## config.mk

```make
export PLATFORM = asap7
export DESIGN_NAME = axi_addr_arb
export DESIGN_NICKNAME = d
export VERILOG_FILES = /design/src/rtl/axi_addr_arb.sv
export SDC_FILE = /design/constraint.sdc
export NUM_CORES = 1
export LEC_CHECK = 0
export BUFFER_PORTS_ARGS = -buffer_cell BUFx4_ASAP7_75t_R
export CORE_ASPECT_RATIO = 1.4
export CORE_MARGIN = 1
export CORE_UTILIZATION = 66
export CORNER = TC
export CTS_CLUSTER_DIAMETER = 8
export DETAILED_ROUTE_END_ITERATION = 6
export PLACE_DENSITY = 0.95
export SLEW_MARGIN = 25
export SYNTH_ARGS = -nofsm -noshare
export SYNTH_HDL_FRONTEND = slang
export SYNTH_SLANG_ARGS = --single-unit
```

## constraint.sdc

```tcl
# times in ps, capacitances in fF
create_clock -name CLK -period 1090 [get_ports CLK]
set_input_delay 218 -clock CLK [delete_from_list [all_inputs] [get_ports CLK]]
set_output_delay 218 -clock CLK [all_outputs]
set_load 2 [all_outputs]
```

## src/rtl/axi_addr_arb.sv

```systemverilog
// ---------------------------------------------------------------------------
// axi_addr_arb
//
// Address-channel arbiter for one AXI address path (AR or AW). Each of the
// NUM_MST masters feeds its own DEPTH-entry FIFO. A registered output stage
// takes requests from those FIFOs round-robin and forwards them to a single
// subordinate. Every forwarded request carries the master index in the top
// bits of s_mid_id. Each master may have at most MAX_OUT granted requests in
// flight. The response router returns a done pulse for each completed
// transaction, and that pulse frees one slot.
//
// Handshake (both sides): a transfer happens on a rising CLK edge where
// valid and ready are both high. A producer holding valid high keeps its
// payload stable until the transfer. m_ready depends only on FIFO state, and
// s_valid and s_* come straight from flops.
//
// Ports:
//   CLK, RST        clock (rising edge), asynchronous active-high reset
//   m_valid/m_ready per-master request handshake
//   m_addr/id/size/len/burst   per-master payload, flattened (master 0 = LSBs)
//   s_valid/s_ready subordinate handshake
//   s_addr/s_mid_id/s_size/s_len/s_burst   forwarded payload, {idx,id} tag
//   done_valid/done_mid        completion pulse and its master index
//   outstanding     per-master in-flight counts, flattened
//   err             sticky: completion for an idle or nonexistent master
// ---------------------------------------------------------------------------
module axi_addr_arb #(
  parameter int NUM_MST = 3,
  parameter int DEPTH   = 4,
  parameter int ADDR_W  = 32,
  parameter int ID_W    = 4,
  parameter int MAX_OUT = 4,
  parameter int MIDX_W  = $clog2(NUM_MST)
) (
  input  logic                                    CLK,
  input  logic                                    RST,
  input  logic [NUM_MST-1:0]                      m_valid,
  output logic [NUM_MST-1:0]                      m_ready,
  input  logic [NUM_MST*ADDR_W-1:0]               m_addr,
  input  logic [NUM_MST*ID_W-1:0]                 m_id,
  input  logic [NUM_MST*3-1:0]                    m_size,
  input  logic [NUM_MST*8-1:0]                    m_len,
  input  logic [NUM_MST*2-1:0]                    m_burst,
  output logic                                    s_valid,
  input  logic                                    s_ready,
  output logic [ADDR_W-1:0]                       s_addr,
  output logic [MIDX_W+ID_W-1:0]                  s_mid_id,
  output logic [2:0]                              s_size,
  output logic [7:0]                              s_len,
  output logic [1:0]                              s_burst,
  input  logic                                    done_valid,
  input  logic [MIDX_W-1:0]                       done_mid,
  output logic [NUM_MST*$clog2(MAX_OUT+1)-1:0]    outstanding,
  output logic                                    err
);

  localparam int CW = $clog2(MAX_OUT+1);
  localparam int AW = $clog2(DEPTH);
  localparam int PW = ADDR_W + ID_W + 3 + 8 + 2;

  localparam logic [CW-1:0]     CNT_ONE = 1;
  localparam logic [CW-1:0]     CNT_MAX = CW'(MAX_OUT);
  localparam logic [AW:0]       PTR_ONE = 1;
  localparam logic [MIDX_W-1:0] IDX_ONE = 1;
  localparam logic [MIDX_W-1:0] IDX_LST = MIDX_W'(NUM_MST-1);

  // FIFO storage and pointers. The pointer MSB is a wrap bit that tells a
  // full FIFO from an empty one.
  logic [PW-1:0]       r_mem [NUM_MST][DEPTH];
  logic [AW:0]         r_wr  [NUM_MST];
  logic [AW:0]         r_rd  [NUM_MST];
  logic [CW-1:0]       r_cnt [NUM_MST];
  logic [MIDX_W-1:0]   r_ptr;
  logic                r_s_valid;
  logic [ADDR_W-1:0]   r_s_addr;
  logic [MIDX_W+ID_W-1:0] r_s_mid_id;
  logic [2:0]          r_s_size;
  logic [7:0]          r_s_len;
  logic [1:0]          r_s_burst;
  logic                r_err;

  logic [PW-1:0]       w_in   [NUM_MST];
  logic [NUM_MST-1:0]  w_full;
  logic [NUM_MST-1:0]  w_empty;
  logic [NUM_MST-1:0]  w_elig;
  logic [NUM_MST-1:0]  w_push;
  logic [NUM_MST-1:0]  w_pop;
  logic [NUM_MST-1:0]  w_dec;
  logic                w_load;
  logic                w_gnt_any;
  logic [MIDX_W-1:0]   w_gnt_idx;
  logic [PW-1:0]       w_head;
  logic                w_done_bad;

  // FIFO status, eligibility and input packing
  always_comb begin
    for (int i = 0; i < NUM_MST; i++) begin
      w_in[i]    = {m_addr[i*ADDR_W +: ADDR_W], m_id[i*ID_W +: ID_W],
                    m_size[i*3 +: 3], m_len[i*8 +: 8], m_burst[i*2 +: 2]};
      w_empty[i] = (r_wr[i] == r_rd[i]);
      w_full[i]  = (r_wr[i][AW] != r_rd[i][AW]) &&
                   (r_wr[i][AW-1:0] == r_rd[i][AW-1:0]);
      w_elig[i]  = !w_empty[i] && (r_cnt[i] < CNT_MAX);
      w_push[i]  = m_valid[i] && !w_full[i];
    end
  end

  // Ready is taken from full only. A pop in the same cycle does not raise it.
  assign m_ready = ~w_full;

  // Round-robin pick. The scan starts at r_ptr and wraps. A grant happens
  // only when the output register is free or is being drained this cycle.
  always_comb begin
    int t;
    t         = 0;
    w_load    = !r_s_valid || s_ready;
    w_gnt_any = 1'b0;
    w_gnt_idx = '0;
    w_pop     = '0;
    for (int k = 0; k < NUM_MST; k++) begin
      t = int'(r_ptr) + k;
      if (t >= NUM_MST) t = t - NUM_MST;
      for (int j = 0; j < NUM_MST; j++) begin
        if (w_load && !w_gnt_any && (j == t) && w_elig[j]) begin
          w_gnt_any = 1'b1;
          w_gnt_idx = MIDX_W'(j);
          w_pop[j]  = 1'b1;
        end
      end
    end
  end

  // Head of the granted FIFO
  always_comb begin
    w_head = '0;
    for (int i = 0; i < NUM_MST; i++) begin
      if (w_pop[i]) w_head = r_mem[i][r_rd[i][AW-1:0]];
    end
  end

  // Completion decode. Out-of-range indices never match any master.
  always_comb begin
    w_done_bad = done_valid && (int'(done_mid) >= NUM_MST);
    for (int i = 0; i < NUM_MST; i++) begin
      w_dec[i] = 1'b0;
      if (done_valid && (done_mid == MIDX_W'(i))) begin
        if (r_cnt[i] == '0) w_done_bad = 1'b1;
        else                w_dec[i]   = 1'b1;
      end
    end
  end

  // FIFO storage has no reset. Entries are only read after they are written.
  always_ff @(posedge CLK) begin
    for (int i = 0; i < NUM_MST; i++) begin
      if (w_push[i]) r_mem[i][r_wr[i][AW-1:0]] <= w_in[i];
    end
  end

  always_ff @(posedge CLK or posedge RST) begin
    if (RST) begin
      for (int i = 0; i < NUM_MST; i++) begin
        r_wr[i]  <= '0;
        r_rd[i]  <= '0;
        r_cnt[i] <= '0;
      end
    end else begin
      for (int i = 0; i < NUM_MST; i++) begin
        if (w_push[i]) r_wr[i] <= r_wr[i] + PTR_ONE;
        if (w_pop[i])  r_rd[i] <= r_rd[i] + PTR_ONE;
        // A grant and a done on the same master in one cycle cancel out.
        if (w_pop[i] && !w_dec[i])      r_cnt[i] <= r_cnt[i] + CNT_ONE;
        else if (!w_pop[i] && w_dec[i]) r_cnt[i] <= r_cnt[i] - CNT_ONE;
      end
    end
  end

  // Output register and round-robin pointer
  always_ff @(posedge CLK or posedge RST) begin
    if (RST) begin
      r_s_valid  <= 1'b0;
      r_s_addr   <= '0;
      r_s_mid_id <= '0;
      r_s_size   <= '0;
      r_s_len    <= '0;
      r_s_burst  <= '0;
      r_ptr      <= '0;
    end else if (w_load) begin
      r_s_valid <= w_gnt_any;
      if (w_gnt_any) begin
        r_s_addr   <= w_head[PW-1 -: ADDR_W];
        r_s_mid_id <= {w_gnt_idx, w_head[13 +: ID_W]};
        r_s_size   <= w_head[10 +: 3];
        r_s_len    <= w_head[2 +: 8];
        r_s_burst  <= w_head[1:0];
        r_ptr      <= (w_gnt_idx == IDX_LST) ? '0 : w_gnt_idx + IDX_ONE;
      end
    end
  end

  always_ff @(posedge CLK or posedge RST) begin
    if (RST)             r_err <= 1'b0;
    else if (w_done_bad) r_err <= 1'b1;
  end

  always_comb begin
    for (int i = 0; i < NUM_MST; i++) outstanding[i*CW +: CW] = r_cnt[i];
  end

  assign s_valid  = r_s_valid;
  assign s_addr   = r_s_addr;
  assign s_mid_id = r_s_mid_id;
  assign s_size   = r_s_size;
  assign s_len    = r_s_len;
  assign s_burst  = r_s_burst;
  assign err      = r_err;

endmodule
```

Word-level counts from Yosys, hierarchy flattened
Memories as Yosys holds them, arrays and structs flattened.
Cells that the tools add are included.

storage, ports and cells
  bits in registers = 82
  bits in writable memories = 588
  bits of input ports = 156
  word-level logic and storage cells = 229
  memories = 1

memory list
  name   words  bits a word  read ports  clocked after Yosys merged registers in  write ports  line  text
  r_mem  3      196          3           0                                        3            69    logic [PW-1:0] r_mem [NUM_MST][DEPTH];

operators by class
  add/sub/neg operators = 18
  magnitude comparators = 16
  equal/unequal tests = 18
  muxes and demuxes = 71
  bitwise gates (word level) = 7
  reductions and logical operators = 81

operators with widths
  kind                                                         number
  two-way mux 196 bit                                          3
  two-way mux 49 bit                                           12
  binary-select mux 49 bit (select 2 bit)                      3
  demux 49 bit (select 2 bit)                                  3
  equality test 2 x 32 -> 1 bit (first input constant)         3
  equality test 3 x 32 -> 1 bit (first input constant)         3
  logical NOT 32 bit                                           3
  two-way mux 32 bit                                           3
  logical AND 1 bit                                            48
  two-way mux 1 bit                                            33
  adder 3 x 1 -> 3 bit (second input constant)                 9
  logical NOT 1 bit                                            21
  >= comparator 3 bit (second input constant)                  6
  two-way mux 3 bit                                            6
  inverter 2 -> 3 bit                                          6
  two-way mux 2 bit                                            8
  equality test 3 bit                                          3
  logical NOT 3 bit                                            3
  less-than comparator 3 x 1 -> 1 bit (second input constant)  3
  less-than comparator 3 bit (second input constant)           3
  subtractor 3 x 1 -> 3 bit (second input constant)            3
  subtractor 3 x 2 -> 4 bit (second input constant)            2
  equality test 2 bit                                          3
  >= comparator 3 x 2 -> 1 bit (second input constant)         2
  other kinds (13)                                             19

Logic depth before layout (Yosys ltp)
Gate-level depths: netlist (run 1).

  depth in word-level cells = 50
  depth in mapped cells = 11

Least setup slack after synthesis (run 1)
OpenSTA, ideal clock, no wires.

  path type = input -> register
  from = input port s_ready
  to = register r_cnt (netlist bit outstanding[7])
  arrival time = 486.0 ps
  setup slack = 581.7 ps
  cell stages on the path = 9
  buffers on the path = 0
  cells stage by stage = OA21x2 > OA31x2 > NOR2x2 > OAI21x1 > OR2x2 > FAx1 > INVx1 > OR3x1 > AND4x1

on the way
  cells in the longest elaborated chain, start to end = 47
  elaborated cells between the ends (all ways) = 51
  classes of those cells = 12 x mux; 39 x reduce/logical

ends and longest elaborated chain
  item                             line  text
  from (decl)                      45    input logic s_ready,
  logical OR 1 bit *               116   w_load = !r_s_valid || s_ready;
  logical AND 1 bit (2 in a row)   124   if (w_load && !w_gnt_any && (j == t) && w_elig[j]) begin
  two-way mux 1 bit                124
  logical NOT 1 bit                124
  logical AND 1 bit (3 in a row)   124
  two-way mux 1 bit                124
  logical NOT 1 bit                124
  logical AND 1 bit (3 in a row)   124
  [... 22 more ...]                --
  logical AND 1 bit (3 in a row)   124
  two-way mux 1 bit                124
  logical NOT 1 bit                124
  logical AND 1 bit (3 in a row)   124
  two-way mux 1 bit *              124
  logical NOT 1 bit                173   else if (!w_pop[i] && w_dec[i]) r_cnt[i] <= r_cnt[i] - CNT_ONE;
  logical AND 1 bit                173
  nonzero test 2 bit (no line)     --
  to (signal, indexed assignment)  172   if (w_pop[i] && !w_dec[i]) r_cnt[i] <= r_cnt[i] + CNT_ONE;
  to (signal, indexed assignment)  173
  to (decl)                        72    logic [CW-1:0] r_cnt [NUM_MST];

Mark *: on every way between the ends. The rest lies on a longest branch, timed or not.
A chain may end at the register's enable or synchronous reset.

Worst setup path in the final report (run 1)
  from = register r_wr[4] in the netlist's numbering
  to = output port m_ready[1]

on the way
  cells in the longest elaborated chain, start to end = 3

ends and longest elaborated chain
  item                               line  text
  from (decl)                        70    logic [AW:0] r_wr [NUM_MST];
  from (signal, indexed assignment)  169   if (w_push[i]) r_wr[i] <= r_wr[i] + PTR_ONE;
  equality test 2 bit                102   (r_wr[i][AW-1:0] == r_rd[i][AW-1:0]);
  logical AND 1 bit                  101   w_full[i] = (r_wr[i][AW] != r_rd[i][AW]) &&
  inverter 3 bit                     109   assign m_ready = ~w_full;
  to (decl)                          38    output logic [NUM_MST-1:0] m_ready,

Every way passes these cells.

==> flow_metrics.env, run 1 <==
export IMPL_start_util_pct=66.9
export IMPL_crit_slowest_cell="DFFASRHQNx1"
export IMPL_vias=29900
export IMPL_grt_max_degree=199
export IMPL_path_delay_family="flip-flops"
export IMPL_arrival_ps=315
export IMPL_clk_latency_ps=100
export IMPL_fin_skew_ps=12.9
export IMPL_cap_violations=0
export IMPL_cp_required_ps=872
export IMPL_synth_area_sq_um=441
export IMPL_slew_viol_final=0
export IMPL_drive_gt1_share_pct=18.3
export IMPL_overflow=0
export IMPL_cp_cell_sequence="XOR2x2 > OR3x2 > BUFx4"
export IMPL_synth_ff_type="DFFHQNx1"
export IMPL_endpoint_kind="output pin"
export IMPL_status="finished, final reports clean"
export IMPL_clk_pin_slew_ps=21
export IMPL_yosysSeqAreaShare_pct=45.8
export IMPL_min_from="r_mem[0][197]$_DFFE_PP_"
export IMPL_regArea_sq_um=202
export IMPL_n_antenna_cell=0
export IMPL_finish_utilization_pct=72.3
export IMPL_wl_per_cell_um=2.51
export IMPL_hold_buffers=0
export IMPL_multiInputGateArea_sq_um=204
export IMPL_nFillCells=2929
export IMPL_final_net_count=3683
export IMPL_grt_pass1_vias=26600
export IMPL_grt_first_pass_wirelength_um=14200
export IMPL_dp_hpwl_um=6370
export IMPL_worstMarginPinSlew_ps=262
export IMPL_min_period_over_period_pct=48.9
export IMPL_die_x_um=23.8
export IMPL_cts_buffers=35
export IMPL_cts_sinks=669
export IMPL_viasPerCell=7.92
export IMPL_holdWs_ps=64.7
export IMPL_layout_commonest_cell="AO21x1"
export IMPL_crit_start="r_wr[4]$_DFFE_PP0P_"
export IMPL_hold_class="flip-flop to flip-flop"
export IMPL_yosysTopAreaCellShare_pct=38.9
export IMPL_hold_viol_final=0
export IMPL_drc=0
export IMPL_drtIter0Drc=719
export IMPL_fin_cells=3776
export IMPL_start_kind="flip-flop"
export IMPL_ir_worst_vdd_mv=4.89
export IMPL_maxSlewHeadroom_pct=18.2
export IMPL_critPathMaxFanout=6
export IMPL_path_class="flip-flop to output pin"
export IMPL_tns_ps=0
export IMPL_fmax_mhz=1880
export IMPL_cts_setup_buffers=0
export IMPL_r2r_start="r_rd[4]$_DFFE_PP0P_"
export IMPL_ant_nets=0
export IMPL_die_area_sq_um=777
export IMPL_ios=221
export IMPL_yosys_warnings=2
export IMPL_cts_buffer_depth=3
export IMPL_avgSynthCellArea_sq_um=0.130
export IMPL_die_h_um=32.6
export IMPL_p_leak_nw=375
export IMPL_firstDrtPassIters=4
export IMPL_place_gp_congestion=0.616
export IMPL_cts_resized=0
export IMPL_yosysTopAreaCell="DFFHQNx1"
export IMPL_cts_tree="done"
export IMPL_power_mw=4.36
export IMPL_fin_crit_ps=533
export IMPL_setup_viol=0
export IMPL_area_delta_synth_final_pct=8.18
export IMPL_max_stage_delay_ps=91
export IMPL_ys_types=43
export IMPL_h_tree_depth=2
export IMPL_pwr_density_cell_mw_per_mm2=9150
export IMPL_portBuffers=220
export IMPL_dp_cells=3698
export IMPL_synth_seq_cells=669
export IMPL_rsz0062_at_grt="false"
export IMPL_synth_top_cells_by_area="DFFHQNx1 (39%), AO21x1 (17%), NOR2x1 (13%)"
export IMPL_clock_tree_root_cell="BUFx8"
export IMPL_core_area_sq_um=660
export IMPL_drt_total_wl_um=9490
export IMPL_async_flop_share_pct=12.1
export IMPL_synth_cells=3396
export IMPL_rows=112
export IMPL_layout_common_cells="AO21x1 (843), NOR2x1 (640), DFFHQNx1 (588), INVx1 (320), BUFx4 (220)"
export IMPL_globalRouteTotalUtil_pct=14.2
export IMPL_crit_buf_inv=1
final cells by class:
| cell class | instances | share of cell area, % |
|---|---|---|
| Multi-Input combinational cell | 2147 | 42.7 |
| Sequential cell | 669 | 42.4 |
| Timing Repair Buffer | 267 | 6.41 |
| Inverter | 324 | 2.99 |
| Clock buffer | 45 | 2.71 |
| Tap cell | 224 | 1.37 |
| Clock inverter | 19 | 0.749 |
| Tie cell | 81 | 0.743 |
layer usage:
metal	global-route usage, %	routed length [um]	vias to the layer above
M5	4.20	435	5
M6	0	2	2
M4	3.66	1370	236
M1	-	-	11400
M7	0.149	11	-
M3	29.4	4700	2225
M2	32.2	2970	16100
final timing paths:
path | endpoint | slack (ps) | cells past startpoint
max reg2reg | s_addr[28]$_DFFE_PP0P_ | 572 | 9
max | m_ready[1] | 557 | 3
min | r_mem[0][197]$_DFFE_PP_ | 65 | 2
min reg2reg | r_mem[0][197]$_DFFE_PP_ | 65 | 2
max in group asynchronous | s_len[1]$_DFFE_PP0P_ | 788 | 3
min in group asynchronous | r_wr[1]$_DFFE_PP0P_ | 149 | 2
power breakdown:
part | leakage [nW] | internal, mW | switching (mW) | total (mW)
logic | 202 | 1.08 | 1.05 | 2.14
registers | 149 | 1.42 | 0.273 | 1.69
clock network | 23.4 | 0.265 | 0.271 | 0.537
total | 375 | 2.77 | 1.60 | 4.36
synthesized netlist by cell type, types with 2 or more instances:
cell type,instances
AND2x2,14
AND3x1,69
AND4x1,2
AND5x1,2
AO21x1,843
AO21x2,22
AO221x1,23
AO222x2,25
AO22x1,22
AO32x1,2
AOI211x1,2
AOI21x1,3
AOI22x1,2
BUFx2,174
BUFx3,53
BUFx4f,11
BUFx6f,17
DFFASRHQNx1,81
DFFHQNx1,588
FAx1,2
INVx1,323
NAND2x1,153
NAND3x1,3
NOR2x1,640
OA211x2,148
OA21x2,5
OA22x2,2
OA31x2,7
OAI21x1,51
OR2x2,52
OR3x1,8
OR3x2,3
XNOR2x2,24
XOR2x1,2
XOR2x2,10
worst reg2reg max path, stage by stage, from the launching register on:
cell	delay, ps
DFFASRHQNx1	65
BUFx3	69
BUFx6f	103
BUFx24	37
BUFx24	52
NAND2x1	48
OA211x2	38
AO21x1	28
AO222x2	43
AO21x2	26
sequential cells by signal, indices dropped and copies added (netlist names):
name         cells
s_valid          1
s_burst          2
r_mem          588
s_size           3
r_ptr            1
outstanding      9
err              1
s_mid_id         6
r_rd             9
s_addr          32
r_wr             9
s_len            8
stage by stage:
step,worst slack (ps),cell area (sq um)
global route,548,477
CTS,553,472
floorplan,582,445
finish,557,477
global placement,524,456
detailed placement,518,456
logic make-up (layout without fill, tap and decap cells):
| group | after synthesis | in the layout | synth area share (%) |
|---|---|---|---|
| xor+xnor | 37 | 37 | 1.36 |
| flops | 669 | 669 | 45.8 |
| compound gates | 1158 | 1158 | 25.7 |
| buf+inv | 579 | 655 | 8.00 |
| other cells | 1 | 81 | 0.00992 |
| fa+ha+maj | 2 | 2 | 0.0926 |
| simple gates | 950 | 950 | 19.0 |
Power figures use the tool's default switching activity.
==> run 2, diff against run 1 <==
Settings changed: CORE_UTILIZATION 66 to 55, PLACE_DENSITY 0.95 to 0.87.
Clock period 1090 ps to 430 ps, I/O delays scaled along.
==> run 2 against run 1 <==
Sequential share of layout area decreased by 0.15 points. Highest routed layer unchanged. Clock skew decreased by 2.1 ps. Routed wire length increased by 2.9%. Combinational power increased to 2.5 times the previous value. Largest power group unchanged.
==> flow_metrics.env, run 2 (synthesized netlist as in run 1, its figures left out) <==
export IMPL_status="finished, final reports clean"
export IMPL_cts_resized=0
export IMPL_hold_class="input pin to asynchronous set/reset pin"
export IMPL_start_util_pct=55.6
export IMPL_cts_buffers=35
export IMPL_h_tree_depth=2
export IMPL_die_x_um=25.9
export IMPL_grt_max_degree=199
export IMPL_slew_viol_final=0
export IMPL_endpoint_kind="flip-flop"
export IMPL_hold_buffers=0
export IMPL_cp_cell_sequence="BUFx6f > BUFx6f > NOR2x1 > AO21x1 > AO21x1 > AO222x2 > AO21x2"
export IMPL_pwr_density_cell_mw_per_mm2=23100
export IMPL_max_stage_delay_ps=80
export IMPL_ant_nets=0
export IMPL_cts_buffer_depth=3
export IMPL_tns_ps=0
export IMPL_min_period_over_period_pct=97.3
export IMPL_dp_hpwl_um=6720
export IMPL_cap_violations=0
export IMPL_drc=0
export IMPL_crit_buf_inv=2
export IMPL_drt_total_wl_um=9760
export IMPL_cts_setup_buffers=0
export IMPL_dp_cells=3753
export IMPL_largest_reg_flops=588
export IMPL_fmax_mhz=2390
export IMPL_firstDrtPassIters=4
export IMPL_drive_gt1_share_pct=18.8
export IMPL_final_net_count=3706
export IMPL_regArea_sq_um=202
export IMPL_path_delay_family="compound AO/OA/AOI/OAI gates"
export IMPL_n_antenna_cell=0
export IMPL_clk_pin_slew_ps=19
export IMPL_grt_pass1_vias=26600
export IMPL_rrSetupSlack_ps=12
export IMPL_r2r_end="s_addr[15]$_DFFE_PP0P_"
export IMPL_multiInputGateArea_sq_um=204
export IMPL_layout_commonest_cell="AO21x1"
export IMPL_overflow=0
export IMPL_ir_worst_vdd_mv=8.69
export IMPL_fin_crit_ps=418
export IMPL_p_leak_nw=377
export IMPL_place_gp_congestion=0.615
export IMPL_start_kind="flip-flop"
export IMPL_postPlaceCellArea_sq_um=461
export IMPL_ios=221
export IMPL_final_area_sq_um=479
export IMPL_critPathMaxFanout=96
export IMPL_fin_cells=3819
export IMPL_portBuffers=220
export IMPL_arrival_ps=503
export IMPL_wl_per_cell_um=2.56
export IMPL_vias=29500
export IMPL_clock_tree_root_cell="BUFx8"
export IMPL_core_area_sq_um=793
export IMPL_path_class="flip-flop to flip-flop"
export IMPL_drtIter0Drc=744
export IMPL_power_mw=11.1
export IMPL_maxSlewHeadroom_pct=31.9
export IMPL_cts_sinks=669
export IMPL_viasPerCell=7.72
export IMPL_rsz0062_at_grt="false"
export IMPL_worstMarginPinSlew_ps=218
export IMPL_rows=123
export IMPL_reg2reg_depth=7
export IMPL_die_area_sq_um=921
export IMPL_crit_slowest_cell="DFFASRHQNx1"
export IMPL_clk_latency_ps=96
export IMPL_area_delta_synth_final_pct=8.57
export IMPL_fin_skew_ps=10.9
export IMPL_r2r_start="r_rd[4]$_DFFE_PP0P_"
export IMPL_hold_viol_final=0
export IMPL_cp_required_ps=514
export IMPL_nFillCells=3920
export IMPL_grt_first_pass_wirelength_um=14600
export IMPL_globalRouteTotalUtil_pct=12.5
export IMPL_layout_common_cells="AO21x1 (843), NOR2x1 (640), DFFHQNx1 (588), INVx1 (320), BUFx4 (220)"
export IMPL_die_h_um=35.5
export IMPL_setup_viol=0
export IMPL_cts_tree="done"
[run 2: worst max-delay path by stage]
stage	start	to	slack, ps	cells past startpoint
after detailed placement	r_rd[2]$_DFFE_PP0P_	outstanding[7]$_DFFE_PP0P_	23	9
after global routing	r_wr[3]$_DFFE_PP0P_	outstanding[7]$_DFFE_PP0P_	4	9
after global placement	r_rd[2]$_DFFE_PP0P_	outstanding[7]$_DFFE_PP0P_	21	9
after floorplan	r_rd[2]$_DFFE_PP0P_	outstanding[7]$_DFFE_PP0P_	23	9
after CTS	r_wr[3]$_DFFE_PP0P_	outstanding[7]$_DFFE_PP0P_	17	9
final	r_rd[4]$_DFFE_PP0P_	s_addr[15]$_DFFE_PP0P_	12	7
[run 2: report_power, final]
group	switching (mW)	internal [mW]
combinational	2.69	2.76
clock	0.656	0.688
sequential	0.675	3.59
[run 2: routing by layer]
metal / global-route usage (%) / wire (um) / vias up
M3: 25.9 / 4780 / 2003
M7: 0.222 / 21 / -
M4: 4.11 / 1390 / 211
M5: 2.72 / 309 / 8
M6: 0.0472 / 12 / 2
M2: 28.1 / 3250 / 15800
M1: - / - / 11400
[run 2: final cells by class]
| cell class | instances | share of cell area (%) |
|---|---|---|
| Timing Repair Buffer | 290 | 6.75 |
| Multi-Input combinational cell | 2147 | 42.5 |
| Tie cell | 81 | 0.740 |
| Inverter | 324 | 2.97 |
| Tap cell | 246 | 1.50 |
| Clock buffer | 53 | 2.89 |
| Sequential cell | 669 | 42.2 |
| Clock inverter | 9 | 0.423 |
[run 2: through the flow]
stage	worst slack, ps	hold WS, ps	utilization, %
2_1_floorplan	23.0	63.3	-
3_3_place_gp	20.6	64.5	58.2
3_5_place_dp	22.6	64.5	58.2
4_1_cts	17.5	11.9	60.2
5_1_grt	4.14	12.4	60.4
6_report	11.6	15.7	60.4
==> run 3, diff against run 2 <==
Settings changed: REMOVE_ABC_BUFFERS set to 1.
==> run 3 against run 2 <==
The flow now finishes with violations (setup timing). Via count is 0.62% lower. Routed wire length down 5.4%. Sequential power barely moved. Largest cell class unchanged.
==> flow_metrics.env, run 3 (synthesized netlist as in run 1, its figures left out) <==
export IMPL_core_area_sq_um=793
export IMPL_ir_worst_vdd_mv=8.03
export IMPL_viasPerCell=7.61
export IMPL_path_class="flip-flop to flip-flop"
export IMPL_worstMarginPinSlew_ps=228
export IMPL_place_ws_ps=24.8
export IMPL_place_gp_congestion=0.587
export IMPL_area_delta_synth_final_pct=9.06
export IMPL_reg2reg_depth=6
export IMPL_min_period_over_period_pct=102
export IMPL_clk_pin_slew_ps=20
export IMPL_cap_violations=0
export IMPL_path_delay_family="compound AO/OA/AOI/OAI gates"
export IMPL_failed_checks="setup timing"
export IMPL_wl_per_cell_um=2.40
export IMPL_grt_max_degree=101
export IMPL_clk_latency_ps=96
export IMPL_fin_crit_ps=437
export IMPL_p_leak_nw=382
export IMPL_ant_nets=0
export IMPL_path_depth=6
export IMPL_cts_tree="done"
export IMPL_layout_common_cells="AO21x1 (843), NOR2x1 (640), DFFHQNx1 (588), INVx1 (318), BUFx4 (221)"
export IMPL_start_kind="flip-flop"
export IMPL_drtIter0Drc=720
export IMPL_crit_slowest_cell="OA211x2"
export IMPL_crit_top_cell="BUFx10"
export IMPL_rsz0062_at_grt="false"
export IMPL_critPathMaxFanout=72
export IMPL_die_x_um=25.9
export IMPL_cts_buffer_depth=3
export IMPL_h_tree_depth=2
export IMPL_endpoint_kind="flip-flop"
export IMPL_drc=0
export IMPL_r2r_start="r_rd[7]$_DFFE_PP0P_"
export IMPL_fmax_mhz=2290
export IMPL_pwr_density_cell_mw_per_mm2=22900
export IMPL_arrival_ps=521
export IMPL_final_area_sq_um=481
export IMPL_layout_setup_ws_ps=-6.86
export IMPL_drive_gt1_share_pct=19.4
export IMPL_dp_hpwl_um=6360
export IMPL_hold_viol_final=0
export IMPL_cts_buffers=34
export IMPL_nFillCells=3903
export IMPL_drt_total_wl_um=9230
export IMPL_cts_sinks=669
export IMPL_maxSlewHeadroom_pct=28.9
export IMPL_r2r_end="s_len[4]$_DFFE_PP0P_"
export IMPL_status="complete, but fails checks"
export IMPL_cp_required_ps=514
export IMPL_postPlaceCellArea_sq_um=465
export IMPL_fin_cells=3847
export IMPL_globalRouteTotalUtil_pct=11.8
export IMPL_fin_skew_ps=11.0
export IMPL_overflow=0
export IMPL_grt_first_pass_wirelength_um=14000
export IMPL_die_h_um=35.5
export IMPL_vias=29300
export IMPL_clock_tree_root_cell="BUFx8"
export IMPL_start_util_pct=55.6
export IMPL_ios=221
export IMPL_grt_pass1_vias=26400
export IMPL_finish_utilization_pct=60.7
export IMPL_portBuffers=220
export IMPL_rrSetupSlack_ps=-7
export IMPL_cts_setup_buffers=0
export IMPL_die_area_sq_um=921
export IMPL_largest_reg_flops=588
export IMPL_setup_viol=2
export IMPL_tns_ps=-9.81
export IMPL_firstDrtPassIters=4
export IMPL_slew_viol_final=0
export IMPL_hold_class="input pin to asynchronous set/reset pin"
export IMPL_final_net_count=3734
export IMPL_layout_commonest_cell="AO21x1"
export IMPL_cp_cell_sequence="BUFx10 > BUFx10 > OA211x2 > AO21x1 > AO222x2 > AO21x2"
export IMPL_max_stage_delay_ps=74
export IMPL_cts_resized=0
export IMPL_dp_cells=3783
export IMPL_n_antenna_cell=0
export IMPL_rows=123
export IMPL_crit_buf_inv=2
## run 3: what timing repair did
item | CTS | global route
hold endpoints to repair | 9 | 0
hold buffers | 1 | 0
setup endpoints to repair | 0 | 2
## run 3: how the worst max path moves through the flow
| stage | from | end | slack, ps |
|---|---|---|---|
| 2_1_floorplan | r_rd[7]$_DFFE_PP0P_ | r_mem[0][147]$_DFFE_PP_ | -840 |
| 3_3_place_gp | r_wr[2]$_DFFE_PP0P_ | outstanding[7]$_DFFE_PP0P_ | 30 |
| 3_5_place_dp | r_wr[2]$_DFFE_PP0P_ | outstanding[7]$_DFFE_PP0P_ | 25 |
| 4_1_cts | r_wr[2]$_DFFE_PP0P_ | outstanding[7]$_DFFE_PP0P_ | 25 |
| 5_1_grt | r_wr[2]$_DFFE_PP0P_ | outstanding[7]$_DFFE_PP0P_ | 9 |
| 6_report | r_rd[7]$_DFFE_PP0P_ | s_len[4]$_DFFE_PP0P_ | -7 |
## run 3: final cells by class
type	count	area, sq um	share of cell area, %
timing repair buffer	319	34.9	7.25
tie	81	3.54	0.737
clock buffer	53	14.1	2.94
clock inverter	8	1.24	0.258
multi-input combinational	2147	204	42.3
tap	246	7.17	1.49
inverter	324	14.3	2.97
sequential	669	202	42.0
## run 3: metrics by stage
stage / total power, mW / hold WS (ps)
floorplan: 8.54 / 63.3
global placement: 9.56 / 64.4
detailed placement: 9.65 / 64.5
CTS: 11.0 / 12.7
global route: 11.3 / 10.4
finish: 11.0 / 16.3
## run 3: worst min-delay path, cell delays in order
cell   delay [ps]
BUFx2          15
BUFx4          25
INVx3          18
## run 3: per-layer routing
| layer | up-vias | wire, um | track usage (%) |
|---|---|---|---|
| M1 | 11500 | - | - |
| M2 | 15900 | 3260 | 26.9 |
| M3 | 1736 | 4550 | 24.5 |
| M4 | 210 | 1100 | 3.11 |
| M5 | 2 | 325 | 2.90 |
| M6 | 2 | 0 | 0 |
| M7 | - | 0 | 0 |
## run 3: where the power goes
part	switching (mW)	leakage (nW)	internal, mW
sequential	0.673	149	3.60
combinational	2.60	210	2.79
clock	0.639	23.0	0.702
